==> config.mk <==
export PLATFORM = asap7
export DESIGN_NAME = decoder_1hot_seq
export DESIGN_NICKNAME = d
export VERILOG_FILES = /design/src/rtl/decoder_1hot_seq.sv
export SDC_FILE = /design/constraint.sdc
export NUM_CORES = 1
export LEC_CHECK = 0
export BUFFER_PORTS_ARGS = -buffer_cell BUFx2_ASAP7_75t_R
export CORE_AREA = 1 1 5.1 5.3
export CORNER = BC
export DETAILED_ROUTE_END_ITERATION = 10
export DIE_AREA = 0 0 6.1 6.3
export PLACE_DENSITY_LB_ADDON = 0.08
export SYNTH_ARGS = -nofsm -noshare
export SYNTH_HDL_FRONTEND = slang
export SYNTH_SLANG_ARGS = --single-unit
export TNS_END_PERCENT = 30
==> constraint.sdc <==
# times in ps, capacitances in fF
create_clock -name clk -period 180 [get_ports clk]
set_input_delay 36 -clock clk [delete_from_list [all_inputs] [get_ports clk]]
set_output_delay 36 -clock clk [all_outputs]
set_load 0.5 [all_outputs]
==> src/rtl/decoder_1hot_seq.sv <==
// rtl/decoder_1hot_seq.sv - registered one-hot decoder with valid/ready accept and optional scan walk
// Scan mode (SCAN state, dwell counter, wrap pulse) is compiled in with DECODER_1HOT_SCAN_EN.
module decoder_1hot_seq #(
  parameter int IN_W    = 3,
  parameter int DWELL_W = 8
) (
  input  logic                 clk,
  input  logic                 rst,
  input  logic                 in_valid,
  input  logic [IN_W-1:0]      in,
  output logic                 in_ready,
  input  logic                 mode,
  input  logic [DWELL_W-1:0]   dwell,
  output logic [(2**IN_W)-1:0] out,
  output logic [IN_W-1:0]      out_idx,
  output logic                 out_valid,
  output logic                 wrap
);
  localparam int OUT_W = 2**IN_W;

  typedef enum logic [1:0] {IDLE = 2'd0, HOLD = 2'd1, SCAN = 2'd2} state_t;

  state_t          state, state_nxt;
  logic [IN_W-1:0] idx, idx_nxt;
  logic            accept;

  assign accept    = in_valid && in_ready;
  assign out_valid = (state != IDLE);
  assign out_idx   = idx;
  assign out       = out_valid ? (OUT_W'(1) << idx) : '0;

`ifdef DECODER_1HOT_SCAN_EN
  logic [DWELL_W-1:0] cnt, cnt_nxt;
  logic               wrap_q, wrap_nxt;

  assign in_ready = (state != SCAN);
  assign wrap     = wrap_q;

  always_ff @(posedge clk) begin
    if (rst) begin
      state  <= IDLE;
      idx    <= '0;
      cnt    <= '0;
      wrap_q <= 1'b0;
    end else begin
      state  <= state_nxt;
      idx    <= idx_nxt;
      cnt    <= cnt_nxt;
      wrap_q <= wrap_nxt;
    end
  end

  always_comb begin
    state_nxt = state;
    idx_nxt   = idx;
    cnt_nxt   = cnt;
    wrap_nxt  = 1'b0;
    case (state)
      SCAN: begin
        // Leaving scan takes precedence over a pending step, so no wrap can fire on exit.
        if (!mode) begin
          state_nxt = HOLD;
        end else if (cnt == '0) begin
          idx_nxt  = idx + 1'b1;
          cnt_nxt  = dwell;
          wrap_nxt = (idx == '1);
        end else begin
          cnt_nxt = cnt - 1'b1;
        end
      end
      default: begin
        if (accept) begin
          idx_nxt = in;
          if (mode) begin
            state_nxt = SCAN;
            cnt_nxt   = dwell;
          end else begin
            state_nxt = HOLD;
          end
        end
      end
    endcase
  end
`else
  logic unused_scan_inputs;

  assign in_ready           = 1'b1;
  assign wrap               = 1'b0;
  assign unused_scan_inputs = ^{mode, dwell};

  always_ff @(posedge clk) begin
    if (rst) begin
      state <= IDLE;
      idx   <= '0;
    end else begin
      state <= state_nxt;
      idx   <= idx_nxt;
    end
  end

  always_comb begin
    state_nxt = state;
    idx_nxt   = idx;
    if (accept) begin
      state_nxt = HOLD;
      idx_nxt   = in;
    end
  end
`endif

endmodule

==> results.cfg, run 1 <==
[run_status]
status = finished clean

[synthesis]
yosysWarnings = 1
ys_ff_latch = 4
synth_area_sq_um = 4.024
synth.distinct_cells = 16
syn_avg_cell_area_sq_um = 0.1150
synth_fp_nets = 50
seq_area_frac_synth_pct = 28.99
synth_cells = 35

[finish]
finalNetCount = 68
layout_common_cells = 20 x BUFx2, 4 x AND4x2, 4 x OA21x2, 4 x DFFHQNx1
area_delta_synth_final_pct = 47.10
finalInstanceArea_sq_um = 5.919
final_common_cell = BUFx2
final_layout_size_suffix_gt1_share_pct = 70.59
insertedDiodeCount = 0

[sta]
min_period_ps = 171.0
skew_ps = 0
finalMaxSlewViolations = 0
finalSetupViolations = 0
hold_viol = 0
rsz0062_at_grt = no
finalWorstSetupSlack_ps = 9.001
fin_setup_tns_ps = 0
relSlewSlack_pct = 81.96
worst_pin_slew_ps = 57.73
finalCritPeriodShare_pct = 95.00
max_freq_mhz = 5848
whs_ps = 32.81

[cts]
cts_tree = built
cts-buffers-inserted = 3
cts_setup_buffers = 0
root_buffer = BUFx2
ctsLongestPathBuffers = 2
h-tree-depth = 1
clock-sinks = 4
post_cts_resized = 0
insertion_delay_ps = 25
cts_hold_buffers = 0
path_clk_slew_ps = 7

[setup_path]
reg2reg_depth = 2
r2r_start = out_idx[1]
start_kind = flip-flop
critPathRequiredTime_ps = 144
critPathLaunch = out_idx[2]
timing.rr.end = out_idx[1]
crit_arrival_ps = 135
r2r_slack_ps = 82
crit_end = out[7]
critPathKind = reg -> out
path_max_fanout = 7
cp-end-kind = output port

[floorplanning]
fp.coreArea_sq_um = 16.40
die_width_microns = 6.100
ios = 29
start_util_pct = 24.53
dieArea_sq_um = 38.43
die_y_microns = 6.300
fp-row-count = 15

[placement]
placed_area_sq_um = 5.701
place_ws_ps = 35.34
gp_congestion = 0.4795
dpl.hpwl_microns = 73.70
io_buffer_count = 17

[detailed_routing]
drt_iter0_markers = 0
num_vias = 334
wire_per_inst_microns = 1.000
drt-pass1-iter-count = 1
drc = 0
vias_per_cell = 4.123
drtAntennaViolNets = 0
wirelength_microns = 81

[worst_hold_path]
hold_path.class = in -> reg
min_path_cells = 3

[grt]
grt_first_pass_wirelength_microns = 131
grt_use_total_pct = 2.788
grt_pass1_vias = 309
overflow = 0
grt_max_degree = 9

[power]
power_mw = 0.09326
power-per-cell-area_mw_per_mm2 = 15750
ir_drop_mv = 1.725
p_leak_nw = 3.281

[flow_run]
maxCapViolations = 0
synthesized netlist by cell type, drive strengths merged:
master  number  area share, %
OA21         4             10
AND4         4             12
TIEHI        1            1.1
INV          6             11
TIELO        1            1.1
OR4          1            2.5
NOR2         4             10
AND3         3            6.5
BUF          4             11
AND2         3            6.5
DFFHQN       4             29
worst max-delay path: stages (launching register included):
cell	delay (ps)
DFFHQNx1	56
OR4x1	35
INVx2	6
BUFx2	12
power breakdown:
group / internal [mW] / switching (mW) / leakage [nW] / total, mW
Sequential: 0.0359 / 0.00518 / 0.643 / 0.0411
Clock: 0.0219 / 0.0130 / 0.130 / 0.0349
Combinational: 0.0106 / 0.00672 / 2.51 / 0.0173
Total: 0.0684 / 0.0249 / 3.28 / 0.0933
flip-flops by register name, indices dropped and copies added (netlist names):
name	flops
out_idx	3
state	1
per-stage QoR:
step,cells,utilization (%)
after floorplan,35,-
after global placement,78,34.76
after detailed placement,78,34.76
after CTS,81,36.09
after global routing,81,36.09
final,81,36.09
layout make-up:
cell class | count | area [sq um]
clock buffer | 3 | 0.2187
timing repair buffer | 17 | 1.239
tie | 2 | 0.08748
fill | 99 | 10.48
inverter | 6 | 0.4228
multi-input combinational | 19 | 1.910
tap | 30 | 0.8748
sequential | 4 | 1.166
how the worst min path moves through the flow:
stage / startpoint / endpoint / slack, ps
6_report: rst / out_idx[0] / 33
3_5_place_dp: rst / state[0] / 60
5_1_grt: rst / out_idx[2] / 34
2_1_floorplan: rst / out_idx[0] / 46
3_3_place_gp: rst / state[0] / 59
4_1_cts: rst / out_idx[0] / 33
cells by family (layout without fill, tap and decap cells):
| family | after synthesis | in the layout | share of synthesized area [%] |
|---|---|---|---|
| other | 2 | 2 | 2.174 |
| buffers and inverters | 10 | 26 | 21.38 |
| AO/OA/AOI/OAI | 4 | 4 | 10.14 |
| flip-flops | 4 | 4 | 28.99 |
| AND/OR/NAND/NOR | 15 | 15 | 37.32 |
layer usage:
metal | GRT usage [%] | wire length [microns] | share of wire (%)
M6 | 0 | 0 | 0
M7 | 0 | 0 | 0
M4 | 2.064 | 14 | 17
M2 | 5.107 | 30 | 37
M3 | 5.289 | 34 | 42
M5 | 1.306 | 2 | 2.5
(Power assumes the default switching activity.)
==> run 2: changes to the inputs <==
Settings changed: REMOVE_ABC_BUFFERS set to 1.
==> run 2 against run 1 <==
Clock skew is the same. Routed wire length increased by 1.2%. Design area unchanged. Sequential power barely moved. Via count shrank 8.1%. Flip-flop and latch count stayed put. Combinational power about the same. Worst setup slack got worse by 0.47 ps. Critical path type unchanged. Largest power group unchanged.
==> results.cfg, run 2 (synthesis results as in run 1) <==
[grt]
grt_use_total_pct = 2.826
grtUsagem4_pct = 2.982
grt.busiest_layer = M3
grt_pass1_vias = 312
grt_max_degree = 9
use_m2_pct = 4.597
overflow = 0
grt_first_pass_wirelength_microns = 128
grt_use_m3_pct = 4.801

[power]
power-per-cell-area_mw_per_mm2 = 15690
ir_drop_mv = 2.165
p_leak_nw = 3.281
power_mw = 0.09288

[finish]
insertedDiodeCount = 0
largest_register_ff_count = 3
post-route-util_pct = 36.09
finalNetCount = 68
final_layout_size_suffix_gt1_share_pct = 70.59
area_delta_synth_final_pct = 47.10
final_common_cell = BUFx2
layout_common_cells = 20 x BUFx2, 4 x AND4x2, 4 x OA21x2, 4 x DFFHQNx1

[setup_path]
cp-end-kind = output port
crit_chain = OR4x1, INVx2, BUFx2
crit_end = out[7]
cp.depth = 3
start_kind = flip-flop
cp_num_buf_inv = 2
path_max_fanout = 7
critPathRequiredTime_ps = 144
reg2reg_depth = 2
r2r_start = out_idx[1]
crit_arrival_ps = 135
critPathKind = reg -> out
critPathLaunch = out_idx[2]
timing.rr.end = out_idx[1]
crit_family = flip-flops
crit_slowest_cell = DFFHQNx1
slowest_delay_ps = 57
r2r_slack_ps = 82

[cts]
path_clk_slew_ps = 7
post_cts_resized = 0
cts_hold_buffers = 0
root_buffer = BUFx2
ctsLongestPathBuffers = 2
insertion_delay_ps = 25
cts-buffers-inserted = 3
clock-sinks = 4
cts_setup_buffers = 0
cts_tree = built
h-tree-depth = 1

[worst_hold_path]
min_path_cells = 3
hold_path.class = in -> reg
hp-start = rst

[sta]
whs_ps = 32.38
fin_setup_tns_ps = 0
relSlewSlack_pct = 81.93
worst_pin_slew_ps = 57.82
finalSetupViolations = 0
rsz0062_at_grt = no
min_period_ps = 171.5
finalCritPeriodShare_pct = 95.26
max_freq_mhz = 5832
finalMaxSlewViolations = 0
skew_ps = 0
hold_viol = 0

[run_status]
status = finished clean

[floorplanning]
start_util_pct = 24.53
fp-row-count = 15
die_width_microns = 6.100
fp.coreArea_sq_um = 16.40
dieArea_sq_um = 38.43
die_y_microns = 6.300
ios = 29

[detailed_routing]
drtAntennaViolNets = 0
vias_per_cell = 3.790
num_vias = 307
drt_iter0_markers = 3
drt-pass1-iter-count = 2
wire_per_inst_microns = 1.012
wirelength_microns = 82
drc = 0

[flow_run]
maxCapViolations = 0

[placement]
gp_congestion = 0.4763
io_buffer_count = 17
-- run 2: worst min path at each step --
stage	endpoint	slack, ps
2_1_floorplan	state[0]	42
3_3_place_gp	out_idx[1]	59
3_5_place_dp	state[0]	59
4_1_cts	out_idx[0]	32
5_1_grt	out_idx[0]	32
6_report	out_idx[0]	32
-- run 2: where the power goes --
part / switching (mW) / internal (mW)
Clock: 0.0126 / 0.0219
Sequential: 0.00522 / 0.0359
Combinational: 0.00665 / 0.0106
Total: 0.0245 / 0.0684
-- run 2: metrics by stage --
step / std cells / worst slack, ps / area [sq um]
global placement: 78 / 36.15 / 5.701
finish: 81 / 8.529 / 5.919
floorplan: 31 / 51.59 / 3.587
detailed placement: 78 / 35.00 / 5.701
global route: 81 / 3.269 / 5.919
CTS: 81 / 7.376 / 5.919
-- run 2: cell type report --
cell class	instances	area, sq um
well taps	30	0.8748
flip-flops and latches	4	1.166
clock buffers	3	0.2187
fillers	95	10.48
multi-input cells	19	1.910
inverters	6	0.4228
repair buffers	17	1.239
tie cells	2	0.08748
-- run 2: routing by layer --
metal	up-vias	wire length, microns
M1	140	-
M3	23	32
M5	0	4
M4	10	15
M7	-	0
M2	134	29
M6	0	0
-- run 2: tightest hold or removal path, delay by kind of cell --
| kind | cells | cell delay [ps] |
|---|---|---|
| AOI/OAI and AO/OA | 1 | 13 |
| buffers and inverters | 2 | 18 |
==> run 3: changes to the inputs <==
Settings changed: CAP_MARGIN set to 30, CTS_BUF_LIST set to BUFx16f_ASAP7_75t_R.
==> run 3 against run 2 <==
Combinational power is essentially flat. Highest routed layer unchanged. Cell count did not move. First-iteration DRC count fell by 33%. Hold slack got worse by 0.94 ps. Core utilization up 4.5 points. Critical endpoint unchanged. Critical path type unchanged. Non-clock buffer count unchanged. Register-to-register slack hardly changed. Worst setup slack worse by 0.86 ps.
==> results.cfg, run 3 (synthesis results as in run 1) <==
[setup_path]
crit_slowest_cell = DFFHQNx1
crit_chain = OR4x1, INVx2, BUFx2
crit_arrival_ps = 136
crit_family = flip-flops
path_max_fanout = 8
slowest_delay_ps = 56
critPathLaunch = out_idx[1]
start_kind = flip-flop
r2r_start = out_idx[1]
cp-end-kind = output port
critPathKind = reg -> out
cp_num_buf_inv = 2
critPathRequiredTime_ps = 144

[worst_hold_path]
hp-start = rst
hold_path.class = in -> reg

[cts]
clock-sinks = 4
cts_hold_buffers = 0
cts-buffers-inserted = 3
insertion_delay_ps = 26
cts_tree = built
ctsLongestPathBuffers = 2
post_cts_resized = 0
h-tree-depth = 1
root_buffer = BUFx16f
path_clk_slew_ps = 5
cts_setup_buffers = 0

[floorplanning]
fp-row-count = 15
dieArea_sq_um = 38.43
die_width_microns = 6.100
die_y_microns = 6.300
start_util_pct = 24.53
fp.coreArea_sq_um = 16.40
ios = 29

[placement]
placed_area_sq_um = 5.701
gp_congestion = 0.4763
io_buffer_count = 17
place_ws_ps = 35.00

[power]
p_leak_nw = 4.129
power_mw = 0.2362
ir_drop_mv = 7.181
power-per-cell-area_mw_per_mm2 = 35450

[finish]
finalNetCount = 68
finalInstanceArea_sq_um = 6.663
layout_common_cells = 17 x BUFx2, 4 x AND4x2, 4 x OA21x2, 4 x DFFHQNx1
area_delta_synth_final_pct = 65.58
final_layout_size_suffix_gt1_share_pct = 70.59
final_common_cell = BUFx2
insertedDiodeCount = 0
largest_register_ff_count = 3

[detailed_routing]
drt_iter0_markers = 2
drt-pass1-iter-count = 2
num_vias = 310
vias_per_cell = 3.827
wirelength_microns = 84
wire_per_inst_microns = 1.037
drtAntennaViolNets = 0
drc = 0

[sta]
hold_viol = 0
relSlewSlack_pct = 81.91
skew_ps = 0
worst_pin_slew_ps = 57.90
finalWorstSetupSlack_ps = 7.666
min_period_ps = 172.3
max_freq_mhz = 5803
finalCritPeriodShare_pct = 95.74
rsz0062_at_grt = no
finalMaxSlewViolations = 0
fin_setup_tns_ps = 0
finalSetupViolations = 0

[grt]
grt_pass1_vias = 316
overflow = 0
grt_max_degree = 9
grt_first_pass_wirelength_microns = 131
grt_use_total_pct = 2.961

[run_status]
status = finished clean

[flow_run]
maxCapViolations = 0
-- run 3: final timing paths --
check | end | slack, ps | cells past startpoint
hold / removal | state[0] | 31 | 3
hold reg to reg | state[0] | 62 | 2
setup reg to reg | out_idx[1] | 82 | 2
setup / recovery | out[7] | 8 | 3
-- run 3: worst min-delay path, stage by stage --
cell    delay, ps
BUFx2          10
INVx1           8
OA21x2         13
-- run 3: where the power goes --
part / internal (mW) / switching (mW) / leakage, nW
clock: 0.151 / 0.0267 / 0.978
sequential: 0.0361 / 0.00523 / 0.643
combinational: 0.0106 / 0.00665 / 2.51
-- run 3: final cells by class --
| type | count | area, sq um |
|---|---|---|
| timing repair buffer | 17 | 1.239 |
| tap | 30 | 0.8748 |
| multi-input combinational | 19 | 1.910 |
| inverter | 6 | 0.4228 |
| sequential | 4 | 1.166 |
| fill | 89 | 9.739 |
| clock buffer | 3 | 0.9623 |
| tie | 2 | 0.08748 |
-- run 3: routing by layer --
| metal | GRT usage [%] | wire, microns |
|---|---|---|
| M2 | 4.597 | 29 |
| M3 | 4.801 | 33 |
| M4 | 3.440 | 16 |
| M5 | 2.176 | 4 |
| M6 | 0 | 0 |
| M7 | 0 | 0 |
-- run 3: through the flow --
stage               hold WS, ps  utilization, %  std cells
finish                    31.44           40.62         81
global route              32.22           40.62         81
CTS                       31.78           40.62         81
detailed placement        59.08           34.76         78
global placement          59.26           34.76         78
floorplan                 41.58               -         31
